$ cat config.mk
export PLATFORM = ihp-sg13g2
export DESIGN_NAME = pipe_stage_reg
export DESIGN_NICKNAME = d
export VERILOG_FILES = /design/src/rtl/pipe_stage_reg_pkg.sv /design/src/rtl/pipe_stage_reg_sat_counter.sv /design/src/rtl/pipe_stage_reg.sv
export SDC_FILE = /design/constraint.sdc
export NUM_CORES = 1
export LEC_CHECK = 0
export BUFFER_PORTS_ARGS = -buffer_cell sg13g2_buf_2
export CAP_MARGIN = 20
export CORE_ASPECT_RATIO = 1.5
export CORE_MARGIN = 22
export CORE_UTILIZATION = 55
export DETAILED_ROUTE_END_ITERATION = 6
export PLACE_DENSITY = 0.8
export SLEW_MARGIN = 10
export SYNTH_ARGS = -nofsm -noshare
export SYNTH_HDL_FRONTEND = slang
export SYNTH_SLANG_ARGS = --single-unit
$ cat constraint.sdc
create_clock -name clk -period 7.1 [get_ports clk]
set_clock_uncertainty 0.1 [all_clocks]
set_input_delay 2.13 -clock clk [delete_from_list [all_inputs] [get_ports clk]]
set_output_delay 2.13 -clock clk [all_outputs]
set_load 0.02 [all_outputs]
$ cat src/rtl/pipe_stage_reg_pkg.sv
// Shared definitions for pipe_stage_reg: FSM state encodings and default
// bundle widths for the MEM/WB stage.
package pipe_stage_reg_pkg;

    typedef enum logic [1:0] {
        PSR_EMPTY = 2'd0,
        PSR_ONE   = 2'd1,
        PSR_TWO   = 2'd2
    } psr_state_e;

    localparam int PSR_CTRL_W = 2;
    localparam int PSR_DATA_W = 35;

endpackage

$ cat src/rtl/pipe_stage_reg_sat_counter.sv
// Saturating up-counter with synchronous clear.
// A clear wins over an increment in the same cycle.
module sat_counter #(
    parameter int W = 16
) (
    input  logic         clk,
    input  logic         rst,
    input  logic         clr,
    input  logic         inc,
    output logic [W-1:0] cnt
);

    // NOTE: sequential state is written with non-blocking assignments only.
    always_ff @(posedge clk or posedge rst) begin
        if (rst) begin
            cnt <= '0;
        end else if (clr) begin
            cnt <= '0;
        end else if (inc && (cnt != '1)) begin
            cnt <= cnt + 1'b1;
        end
    end

endmodule

$ cat src/rtl/pipe_stage_reg.sv
// Valid/ready pipeline stage register with optional two-entry skid buffer,
// synchronous flush, valid-gated control bundle and a stall-cycle counter.
module pipe_stage_reg
    import pipe_stage_reg_pkg::*;
#(
    parameter int CTRL_W = PSR_CTRL_W,
    parameter int DATA_W = PSR_DATA_W,
    parameter bit SKID   = 1'b1,
    parameter int CNT_W  = 16
) (
    input  logic              clk,
    input  logic              rst,
    input  logic              flush,
    input  logic              in_valid,
    output logic              in_ready,
    input  logic [CTRL_W-1:0] in_ctrl,
    input  logic [DATA_W-1:0] in_data,
    output logic              out_valid,
    input  logic              out_ready,
    output logic [CTRL_W-1:0] out_ctrl,
    output logic [DATA_W-1:0] out_data,
    output logic [1:0]        occ,
    output logic [CNT_W-1:0]  stall_cnt,
    input  logic              stall_clr
);

    psr_state_e        state;
    psr_state_e        state_nxt;
    logic              accept;
    logic              emit;
    logic              load_in;
    logic              load_skid;
    logic [CTRL_W-1:0] main_ctrl;
    logic [DATA_W-1:0] main_data;
    logic [CTRL_W-1:0] skid_ctrl;
    logic [DATA_W-1:0] skid_data;

    assign out_valid = (state != PSR_EMPTY);
    assign accept    = in_valid && in_ready;
    assign emit      = out_valid && out_ready;
    assign occ       = state;
    assign out_ctrl  = main_ctrl & {CTRL_W{out_valid}};
    assign out_data  = main_data;

    // Main entry takes the input beat when empty or when it is being drained.
    assign load_in   = accept && ((state == PSR_EMPTY) || ((state == PSR_ONE) && emit));
    assign load_skid = SKID && accept && (state == PSR_ONE) && !emit;

    always_comb begin
        // NOTE: next-state defaults to the current state first, so no latch is inferred.
        state_nxt = state;
        if (flush) begin
            state_nxt = PSR_EMPTY;
        end else begin
            case (state)
                PSR_EMPTY: if (accept) state_nxt = PSR_ONE;
                PSR_ONE: begin
                    if (load_skid)           state_nxt = PSR_TWO;
                    else if (!accept && emit) state_nxt = PSR_EMPTY;
                end
                PSR_TWO:   if (emit) state_nxt = PSR_ONE;
                default:   state_nxt = PSR_EMPTY;
            endcase
        end
    end

    always_ff @(posedge clk or posedge rst) begin
        if (rst) state <= PSR_EMPTY;
        else     state <= state_nxt;
    end

    // NOTE: payload registers are reset and flushed so out_data reads 0 afterwards.
    always_ff @(posedge clk or posedge rst) begin
        if (rst) begin
            main_ctrl <= '0;
            main_data <= '0;
        end else if (flush) begin
            main_ctrl <= '0;
            main_data <= '0;
        end else if (load_in) begin
            main_ctrl <= in_ctrl;
            main_data <= in_data;
        end else if ((state == PSR_TWO) && emit) begin
            main_ctrl <= skid_ctrl;
            main_data <= skid_data;
        end
    end

    generate
        if (SKID) begin : g_skid
            logic ready_q;

            always_ff @(posedge clk or posedge rst) begin
                if (rst) begin
                    ready_q   <= 1'b1;
                    skid_ctrl <= '0;
                    skid_data <= '0;
                end else begin
                    ready_q <= (state_nxt != PSR_TWO);
                    if (flush) begin
                        skid_ctrl <= '0;
                        skid_data <= '0;
                    end else if (load_skid) begin
                        skid_ctrl <= in_ctrl;
                        skid_data <= in_data;
                    end
                end
            end

            assign in_ready = ready_q;
        end else begin : g_no_skid
            assign in_ready  = out_ready || !out_valid;
            assign skid_ctrl = '0;
            assign skid_data = '0;
        end
    endgenerate

    sat_counter #(.W(CNT_W)) u_stall_cnt (
        .clk (clk),
        .rst (rst),
        .clr (stall_clr),
        .inc (out_valid && !out_ready),
        .cnt (stall_cnt)
    );

endmodule

== After elaboration in Yosys (flattened, before gate mapping) ==
Cells that the tools add are included.
Word-level totals
  logic and storage cells: 50
  input port bits: 43
  flip-flop bits (word level): 93
Cells by class
  equality and inequality tests: 4
  bitwise logic cells: 1
  mux-type cells: 18
  reductions and logical operators: 19
  $add $sub $neg: 1
Operators by type and width (number)
  two-way mux 35 bit: 5
  two-way mux 16 bit: 2
  two-way mux 2 bit: 10
  adder 16 x 1 -> 16 bit, second input constant: 1
  inequality test 16 bit, second input constant: 1
  logical AND 1 bit: 10
  case mux 2 bit (3 select lines): 1
  nonzero test 2 bit: 3
  logical NOT 1 bit: 3
  nonzero test 3 bit: 1
  bitwise AND 2 bit: 1
  == test 2 x 1 -> 1 bit, second input constant: 1
  == test 2 bit, second input constant: 1
  logical NOT 2 bit: 1
  inequality test 2 bit, second input constant: 1
  logical OR 1 bit: 1

== Depth between registers and ports, before layout ==
Gate-level depths: netlist of the first run.
  word-level depth: 8
  depth in mapped cells: 7

== Modules after synthesis ==
A second synthesis of the first run with hierarchy kept.
Second synthesis, totals
  cells, all modules: 524
  area, all modules: 8759.9 µm²
Modules (own cells, without submodules)
  pipe_stage_reg: cells an instance 427, times used 1, area each 7197.7 µm², seq. area each 3772.1 µm²
  sat_counter: cells an instance 97, times used 1, area each 1562.2 µm², seq. area each 783.8 µm²

== Worst setup path after synthesis of the first run ==
Ideal clock, no wire load.
  kind: input-to-reg
  start point: input in_valid
  end point: register main_data[10], in the netlist out_data[10]
  cell stages on the path: 6
  slack: 3.952 ns
  setup time: 0.119 ns
  buffers on the path: 2
  arrival: 2.929 ns
  cells stage by stage: nand2b_1 -> nor3_1 -> buf_4 -> buf_2 -> mux2_1 -> a21o_1
On the way
  word-level cells in the longest chain between the ends: 4
Ends and longest elaborated chain
  from (decl): line pipe_stage_reg.sv:14  | input logic in_valid,
  logical AND 1 bit *: line pipe_stage_reg.sv:39  | assign accept = in_valid && in_ready;
  logical AND 1 bit *: line pipe_stage_reg.sv:46  | assign load_in = accept && ((state == PSR_EMPTY) || ((state == PSR_ONE) && emit));
  two-way mux 35 bit: line pipe_stage_reg.sv:80  | end else if (load_in) begin
  two-way mux 35 bit: line pipe_stage_reg.sv:77  | end else if (flush) begin
  to (signal assigned): line pipe_stage_reg.sv:82  | main_data <= in_data;
  to (signal assigned): line pipe_stage_reg.sv:85  | main_data <= skid_data;
  to (decl): line pipe_stage_reg.sv:34  | logic [DATA_W-1:0] main_data;
Every way passes the cells marked *; elsewhere a longest branch is shown, timed or not.
A chain may end at the register's enable or synchronous reset.

== Final worst setup path of the first run ==
  start point: input in_valid
  end point: register main_data[16], in the netlist out_data[16]
The elaborated chain is that of the path after synthesis.

==> results.cfg, run 1 <==
[synth]
syn_avg_cell_area_um2 = 18.4
synth_top_area_share_pct = 54.6
ys.flop_type = dfrbpq_1
yosys.area.top_type = dfrbpq_1
netlist_area_um2 = 8340
ys_ff_latch = 93
yosysWarningCount = 1
synth_seq_area_share_pct = 54.6
synth_nets = 496
synthCells = 453
synth_area_leaders = dfrbpq_1 (55%), mux2_1 (9.4%), nand2_1 (7.0%)
synth_cell_type_count = 28

[clock_tree]
cts_max_level = 4
cts_resized = 0
clk_latency_ps = 290
cts.sink_count = 93
ctsHoldBuffers = 0
clkTransAtPathRegs_ps = 30
cts-root-buf = buf_8
cts_max_path_buffers = 2
cts_buffers = 17
cts_tree = built
cts_setup_buffers = 0

[critical_path]
critical-path-top-delay-family = buffers and inverters
crit_chain = buf_2 > nand2b_1 > nor3_1 > buf_1 > buf_1 > buf_1 > mux2_1 > a21o_1
critPathKind = in2reg
required_ps = 7180
cp.buffers_inverters = 4
critPathCaptureType = register
cpPeakStageDelay_ps = 350
path_max_fanout = 8
critPathLaunchType = input port
cp_data_arrival_time_ps = 3750
cp_common_cell = buf_1
slowest_stage = nor3_1

[timing]
fmaxAchievable_mhz = 273
slew_violations = 0
finalCriticalPeriod_ps = 3660
drv_fanout = 1
tightest_slew_ps = 403
relSlewSlack_pct = 83.9
setup-violations-final = 0
tns_ps = 0
rsz0062_at_grt = no
fin_crit_sh_pct = 51.6
hold_violations = 0
hold_slack_ps = 199

[final_layout]
antenna_cells = 0
drive_gt1_share_pct = 20.1
seqCellArea_um2 = 4560
area_growth_pct = 21.1
final_common_cell = buf_2
mostFrequentLayoutCells = buf_2 (99), dfrbpq_1 (93), nand2_1 (80)
nFillCells = 705
multi_input_area_um2 = 3430
layout.nets = 633

[die]
taps = 0
start_util_pct = 56.4
io_pins = 100
die_y_um = 195
core_region_area_um2 = 14800
design.die.area_um2 = 28200
rows = 39
fp.dieW_um = 145

[routing]
wl_mm = 16.5
dr.pass1.iters = 4
final_antenna_net_count = 0
drc = 0
wl_per_cell_um = 28.0
routed_via_density = 6.18
vias = 3655
drtIter0Drc = 151

[power]
p_per_area_nw_per_um2 = 132
worst_ir_drop_vdd_v = 0.00101
power_w = 0.00133
p_leak_nw = 357

[grt]
grt_pass1_wl_mm = 26.2
grtUsageTotal_pct = 8.21
grt_max_degree = 17
grt_antenna_before_repair = 0
grt_pass1_vias = 3789
grt_overflow = 0

[outcome]
status = complete, but fails checks
failed_checks = fanout limit

[job]
cap_violations = 0

[placement]
dp_hpwl_mm = 13.0
numPortBuffers = 99
gp_congestion = 0.548

[min_path]
hp-class = reg2reg
## layer usage
metal	wire length (µm)	global-route usage, %
Metal2	9800	22.9
Metal3	6460	11.4
Metal4	277	0
Metal5	0	0
## registers in the layout, indices dropped and copies added (netlist names)
signal           flops
u_stall_cnt.cnt     16
in_ready             1
out_data            35
skid_data           35
skid_ctrl            2
main_ctrl            2
occ                  2
## synth_stat cells (2+ instances only)
library cell  number
a221oi_1           2
inv_1             12
nand4_1            7
nand2b_1           2
and2_1             5
a21oi_1           48
nor2b_1            7
and3_1            39
nand3_1            2
buf_2             21
nand2_1           80
nor3_1             9
buf_1             12
and4_1             2
dfrbpq_1          93
nor4_1             4
mux2_1            43
nor2_1            12
o21ai_1            6
a21o_1            38
or4_1              2
## final timing paths
path	start	end	slack, ps	cells after the start
hold reg to reg	skid_data[13]$_DFFE_PP0P_	skid_data[13]$_DFFE_PP0P_	200	2
setup reg to reg	in_ready$_DFF_PP1_	out_data[16]$_DFFE_PP0P_	5140	7
setup / recovery	in_valid	out_data[16]$_DFFE_PP0P_	3440	8
max in group asynchronous	rst	out_data[30]$_DFFE_PP0P_	3940	6
min in group asynchronous	rst	skid_data[3]$_DFFE_PP0P_	2080	2
hold / removal	skid_data[13]$_DFFE_PP0P_	skid_data[13]$_DFFE_PP0P_	200	2
## tightest hold or removal path, cell delays in order, from the launching register on
cell	delay [ps]
dfrbpq_1	170
nand2_1	40
a21oi_1	50
## final cells by class
| cell class | count | share of cell area [%] |
|---|---|---|
| Timing Repair Buffer | 152 | 12.7 |
| Inverter | 12 | 0.647 |
| Clock inverter | 3 | 0.162 |
| Multi-Input combinational cell | 314 | 33.9 |
| Clock buffer | 17 | 7.42 |
| Sequential cell | 93 | 45.1 |
## report_power, final
part | switching (W) | internal, W
sequential | 0.00000719 | 0.000735
clock | 0.000153 | 0.000338
combinational | 0.0000542 | 0.0000423
## kinds of logic after synthesis
family | after synthesis | synth area share (%)
AND/OR/NAND/NOR | 175 | 19.4
AO/OA/AOI/OAI | 95 | 12.1
flip-flops | 93 | 54.6
multiplexers | 43 | 9.35
buffers and inverters | 46 | 4.29
XOR/XNOR | 1 | 0.174
## per-stage QoR
step                instance area, µm²  worst slack [ps]  cells  util (%)
floorplan                         8340              3060    453         -
global placement                  9330              3200    571      63.1
detailed placement                9330              3140    571      63.1
CTS                              10100              3430    591      68.3
global route                     10100              3320    591      68.3
finish                           10100              3440    591      68.3
No activity file was read; power rests on OpenSTA's default activity.
==> run 2: changes to the inputs <==
--- a/config.mk
+++ b/config.mk
@@ -9,9 +9,9 @@
 export CAP_MARGIN = 20
 export CORE_ASPECT_RATIO = 1.5
 export CORE_MARGIN = 22
-export CORE_UTILIZATION = 55
+export CORE_UTILIZATION = 50
 export DETAILED_ROUTE_END_ITERATION = 6
-export PLACE_DENSITY = 0.8
+export PLACE_DENSITY = 0.77
 export SLEW_MARGIN = 10
 export SYNTH_ARGS = -nofsm -noshare
 export SYNTH_HDL_FRONTEND = slang
==> constraint.sdc (replaced) <==
create_clock -name clk -period 3.34 [get_ports clk]
set_clock_uncertainty 0.1 [all_clocks]
set_input_delay 1.002 -clock clk [delete_from_list [all_inputs] [get_ports clk]]
set_output_delay 1.002 -clock clk [all_outputs]
set_load 0.02 [all_outputs]
==> results.cfg, run 2 (same netlist as run 1, synthesis figures left out) <==
[routing]
wl_mm = 17.2
vias = 3743
final_antenna_net_count = 0
drtIter0Drc = 216
wl_per_cell_um = 29.1
drc = 0
dr.pass1.iters = 4
routed_via_density = 6.32

[placement]
dp_hpwl_mm = 13.5
numPortBuffers = 99
gp_congestion = 0.528
post-place-ws_ps = 780

[timing]
relSlewSlack_pct = 76.9
setup_ws_ps = 1060
fmaxAchievable_mhz = 439
tns_ps = 0
hold_violations = 0
drv_fanout = 1
setup-violations-final = 0
rsz0062_at_grt = no
fin_crit_sh_pct = 68.3
finalCriticalPeriod_ps = 2280
slew_violations = 0
tightest_slew_ps = 578

[critical_path]
r2r_end = out_data[4]$_DFFE_PP0P_
reg2reg_from = occ[0]$_DFF_PP0_
required_ps = 3410
r2r_cells = 5
critPathCaptureType = register
crit_chain = buf_2 > nand2b_1 > nand4_1 > a21oi_1 > buf_1 > a21o_1
cp-startpoint = out_ready
slowest_stage = a21oi_1
critPathLaunchType = input port
path_max_fanout = 8
cp.buffers_inverters = 2
r2r_setup_slack_ps = 1640
critPathKind = in2reg
cpPeakStageDelay_ps = 410
cp_data_arrival_time_ps = 2350
critical-path-top-delay-family = compound AO/OA/AOI/OAI gates

[power]
p_comb_share_pct = 7.4
clkPwrFrac_pct = 36.9
netSwitchingPower_w = 0.000461
netSwitchingFraction_pct = 16.3
p_leak_nw = 449
worst_ir_drop_vdd_v = 0.00354
intPower_w = 0.00237
power_frac_seq_pct = 55.7
p_per_area_nw_per_um2 = 280

[final_layout]
final_common_cell = buf_2
final_util_pct = 62.0
antenna_cells = 0
mostFrequentLayoutCells = buf_2 (101), dfrbpq_1 (93), nand2_1 (80)
layout.nets = 634
area_growth_pct = 21.2
drive_gt1_share_pct = 20.4
nFillCells = 817

[clock_tree]
cts_tree = built
cts_max_level = 4
cts-root-buf = buf_8
cts_max_path_buffers = 2
clk_latency_ps = 300
clkTransAtPathRegs_ps = 30
cts_setup_buffers = 0
cts_resized = 0
ctsHoldBuffers = 0
cts.sink_count = 93
cts_buffers = 17

[outcome]
failed_checks = fanout limit
status = complete, but fails checks

[die]
io_pins = 100
start_util_pct = 51.2
die_y_um = 202
fp.dieW_um = 149
design.die.area_um2 = 30200
core_region_area_um2 = 16300
taps = 0
rows = 41

[grt]
grt_antenna_before_repair = 0
grt_pass1_wl_mm = 26.6
grtUsageTotal_pct = 7.86
grt_max_degree = 17
grt_pass1_vias = 3893
grt_overflow = 0

[job]
cap_violations = 0

[min_path]
hp-class = reg2reg
hold_end = skid_data[27]$_DFFE_PP0P_
min-delay-start = skid_data[27]$_DFFE_PP0P_
whs_path_depth = 2
## run 2: cell types whose count changed in the layout (fill, tap and decap cells not counted)
cell	delta
buf_1	-1
buf_2	+2
## run 2: area by class of cell
cell class / instances / area (µm²) / share of cell area, %
Clock buffer: 17 / 749 / 7.41
Inverter: 12 / 65.3 / 0.646
Timing Repair Buffer: 153 / 1290 / 12.8
Sequential cell: 93 / 4560 / 45.1
Multi-Input combinational cell: 314 / 3430 / 33.9
Clock inverter: 3 / 16.3 / 0.162
## run 2: worst max-delay path by stage
stage | endpoint | cells after the start | slack, ps
6_report | out_data[4]$_DFFE_PP0P_ | 6 | 1060
5_1_grt | out_data[4]$_DFFE_PP0P_ | 6 | 930
4_1_cts | out_data[4]$_DFFE_PP0P_ | 6 | 1060
3_5_place_dp | out_data[1]$_DFFE_PP0P_ | 6 | 780
3_3_place_gp | out_data[13]$_DFFE_PP0P_ | 8 | 830
2_1_floorplan | in_ready$_DFF_PP1_ | 1 | 430
## run 2: metrics by stage
step                instance area, µm²  total power (W)  instances  hold slack, ps
finish                           10100          0.00283        592             198
detailed placement                9340          0.00180        572             190
global placement                  9340          0.00180        572             186
floorplan                         8340          0.00172        453             177
global route                     10100          0.00291        592             208
CTS                              10100          0.00285        592             198
## run 2: power groups by stage
stage	Clock, W	Sequential, W	Combinational (W)
finish	0.00105	0.00158	0.000209
global route	0.00110	0.00158	0.000227
CTS	0.00106	0.00158	0.000211
detailed placement	0	0.00159	0.000210
global placement	0	0.00159	0.000205
floorplan	0	0.00161	0.000113
## run 2: metal layers
layer,share of wire (%),track usage [%],up-vias,wire length (µm)
Metal5,0.035,0,-,6
Metal4,3.0,0.119,2,520
Metal3,40,11.2,83,6830
Metal2,57,21.2,1733,9870
Metal1,-,-,1925,-
## run 2: worst register-to-register path: cells and delay by family (launching register included)
family	cells	stage delay [ps]
AO/OA/AOI/OAI	2	570
buffers and inverters	1	240
flip-flops	1	220
AND/OR/NAND/NOR	2	440
==> run 3: changes to the inputs <==
--- a/config.mk
+++ b/config.mk
@@ -5,6 +5,7 @@
 export SDC_FILE = /design/constraint.sdc
 export NUM_CORES = 1
 export LEC_CHECK = 0
+export ABC_AREA = 1
 export BUFFER_PORTS_ARGS = -buffer_cell sg13g2_buf_2
 export CAP_MARGIN = 20
 export CORE_ASPECT_RATIO = 1.5
==> constraint.sdc (replaced) <==
create_clock -name clk -period 2.04 [get_ports clk]
set_clock_uncertainty 0.1 [all_clocks]
set_input_delay 0.612 -clock clk [delete_from_list [all_inputs] [get_ports clk]]
set_output_delay 0.612 -clock clk [all_outputs]
set_load 0.02 [all_outputs]
==> results.cfg, run 3 <==
[placement]
dp_hpwl_mm = 14.4
numPortBuffers = 99
place_inst = 674
gp_congestion = 0.548
place_area_um2 = 9560

[routing]
dr.pass1.iters = 4
drc = 0
wl_mm = 18.4
wl_per_cell_um = 26.4
vias = 4335
routed_via_density = 6.23
drtIter0Drc = 231
final_antenna_net_count = 0

[synth]
yosys.area.top_type = dfrbpq_1
synth_nets = 571
netlist_area_um2 = 8240
synth_top_area_share_pct = 55.3
synth_seq_area_share_pct = 55.3
ys.flop_type = dfrbpq_1
syn_avg_cell_area_um2 = 15.6
synth_area_leaders = dfrbpq_1 (55%), o21ai_1 (12%), nand3_1 (9.7%)
yosys-top-cells-count = o21ai_1 (110), dfrbpq_1 (93), nand3_1 (88)
synth.most_common_cell = o21ai_1
ys_ff_latch = 93
yosysWarningCount = 1
synthCells = 528
synth_cell_type_count = 18

[grt]
grt_pass1_wl_mm = 28.4
grt_antenna_before_repair = 0
grt_overflow = 0
grtUsageTotal_pct = 8.53
grt_max_degree = 17
grt_pass1_vias = 4243

[timing]
fin_crit_sh_pct = 92.1
finalCriticalPeriod_ps = 1880
fmaxAchievable_mhz = 532
setup-violations-final = 0
drv_fanout = 1
tightest_slew_ps = 305
hold_violations = 0
relSlewSlack_pct = 87.8
slew_violations = 0

[die]
fp.dieW_um = 149
die_y_um = 201
taps = 0
start_util_pct = 50.8
design.die.area_um2 = 29900
rows = 41
core_region_area_um2 = 16200
io_pins = 100

[critical_path]
critPathLaunchType = register
path_max_fanout = 6
slowest_stage = dfrbpq_1
critPathCaptureType = register
critPathKind = reg2reg
crit_chain = nand2_2 > nor3_2 > nand4_1 > nor3_2 > nand4_1 > buf_4 > nor3_2 > nand3_1 > nand2_2 > buf_1 > nand3_1 > nand2_2
required_ps = 2110
cp_data_arrival_time_ps = 1950
cpPeakStageDelay_ps = 230
cp.buffers_inverters = 2
critical-path-top-delay-family = simple AND/OR/NAND/NOR gates

[final_layout]
nFillCells = 836
multi_input_area_um2 = 3020
final_util_pct = 63.8
drive_gt1_share_pct = 23.1
final_cells = 696
area_growth_pct = 25.7
seqCellArea_um2 = 4560
mostFrequentLayoutCells = o21ai_1 (110), buf_2 (110), dfrbpq_1 (93)
stdcell_area_um2 = 10400
layout.nets = 738
antenna_cells = 0

[clock_tree]
cts_max_level = 4
cts_max_path_buffers = 2
ctsHoldBuffers = 0
cts.sink_count = 93
clkTransAtPathRegs_ps = 30
cts_tree = built
clk_latency_ps = 290
cts_buffers = 17
cts_resized = 0
cts-root-buf = buf_8

[power]
p_leak_nw = 432
worst_ir_drop_vdd_v = 0.00855
p_per_area_nw_per_um2 = 482

[outcome]
failed_checks = fanout limit
status = complete, but fails checks

[job]
cap_violations = 0

[min_path]
hp-class = reg2reg
==> run 3: cell types whose count changed after synthesis, moves of 6 or more <==
cell,before,now
a21o_1,38,1
and3_1,39,0
buf_1,12,40
buf_2,21,0
inv_1,12,61
mux2_1,43,0
nand2_1,80,19
nand2_2,0,23
nand3_1,2,88
nor2_1,12,21
nor2b_1,7,1
nor3_1,9,17
o21ai_1,6,110
==> run 3: logic make-up (layout without fill, tap and decap cells) <==
family	count (synthesis)	count (layout)	synth area share (%)
and+or+nand+nor	178	178	19.7
AOI/OAI and AO/OA	154	154	17.0
DFF	93	93	55.3
buffers and inverters	103	271	8.02
==> run 3: repair_timing <==
item | CTS | global route
setup buffers | 0 | 2
endpoints found under the setup margin | 0 | 14
endpoints found under the hold margin | 0 | 0
==> run 3: path summary, 6_finish.rpt <==
path,from,end,slack (ps),cells past startpoint
setup / recovery,u_stall_cnt.cnt[1]$_DFFE_PP0P_,u_stall_cnt.cnt[1]$_DFFE_PP0P_,160,12
hold / removal,out_data[17]$_DFFE_PP0P_,out_data[17]$_DFFE_PP0P_,190,2
setup reg to reg,u_stall_cnt.cnt[1]$_DFFE_PP0P_,u_stall_cnt.cnt[1]$_DFFE_PP0P_,160,12
hold reg to reg,out_data[17]$_DFFE_PP0P_,out_data[17]$_DFFE_PP0P_,190,2
max in group asynchronous,rst,out_data[26]$_DFFE_PP0P_,810,4
min in group asynchronous,rst,skid_data[6]$_DFFE_PP0P_,470,2
==> run 3: report_power, final <==
part           switching, W  total (W)  internal (W)
Combinational      0.000337   0.000533      0.000196
Sequential        0.0000633    0.00275       0.00269
Clock              0.000532    0.00171       0.00118
==> run 3: layer usage <==
metal	track usage [%]	wire length, µm	vias up
Metal5	0	2	-
Metal1	-	-	2204
Metal3	11.3	7320	154
Metal4	0.692	1020	4
Metal2	23.8	10000	1973
==> run 3: layout make-up <==
cell class / instances / share of cell area [%]
Sequential cell: 93 / 44.0
Multi-Input combinational cell: 332 / 29.2
Timing Repair Buffer: 190 / 16.2
Clock buffer: 17 / 7.24
Inverter: 61 / 3.23
Clock inverter: 3 / 0.158
==> run 3: worst reg2reg max path: cells and delay by family, from the launching register on <==
kind	cells	stage delay [ps]
simple gates	10	1170
buf+inv	2	260
flops	1	230
==> run 3: stage by stage <==
step	hold slack [ps]	setup slack (ps)	setup TNS, ps	total power, W
floorplan	178	155	0	0.00305
global placement	183	125	0	0.00328
detailed placement	187	82.1	0	0.00330
CTS	197	130	0	0.00501
global route	208	-9.30	-17.3	0.00514
finish	195	162	0	0.00499
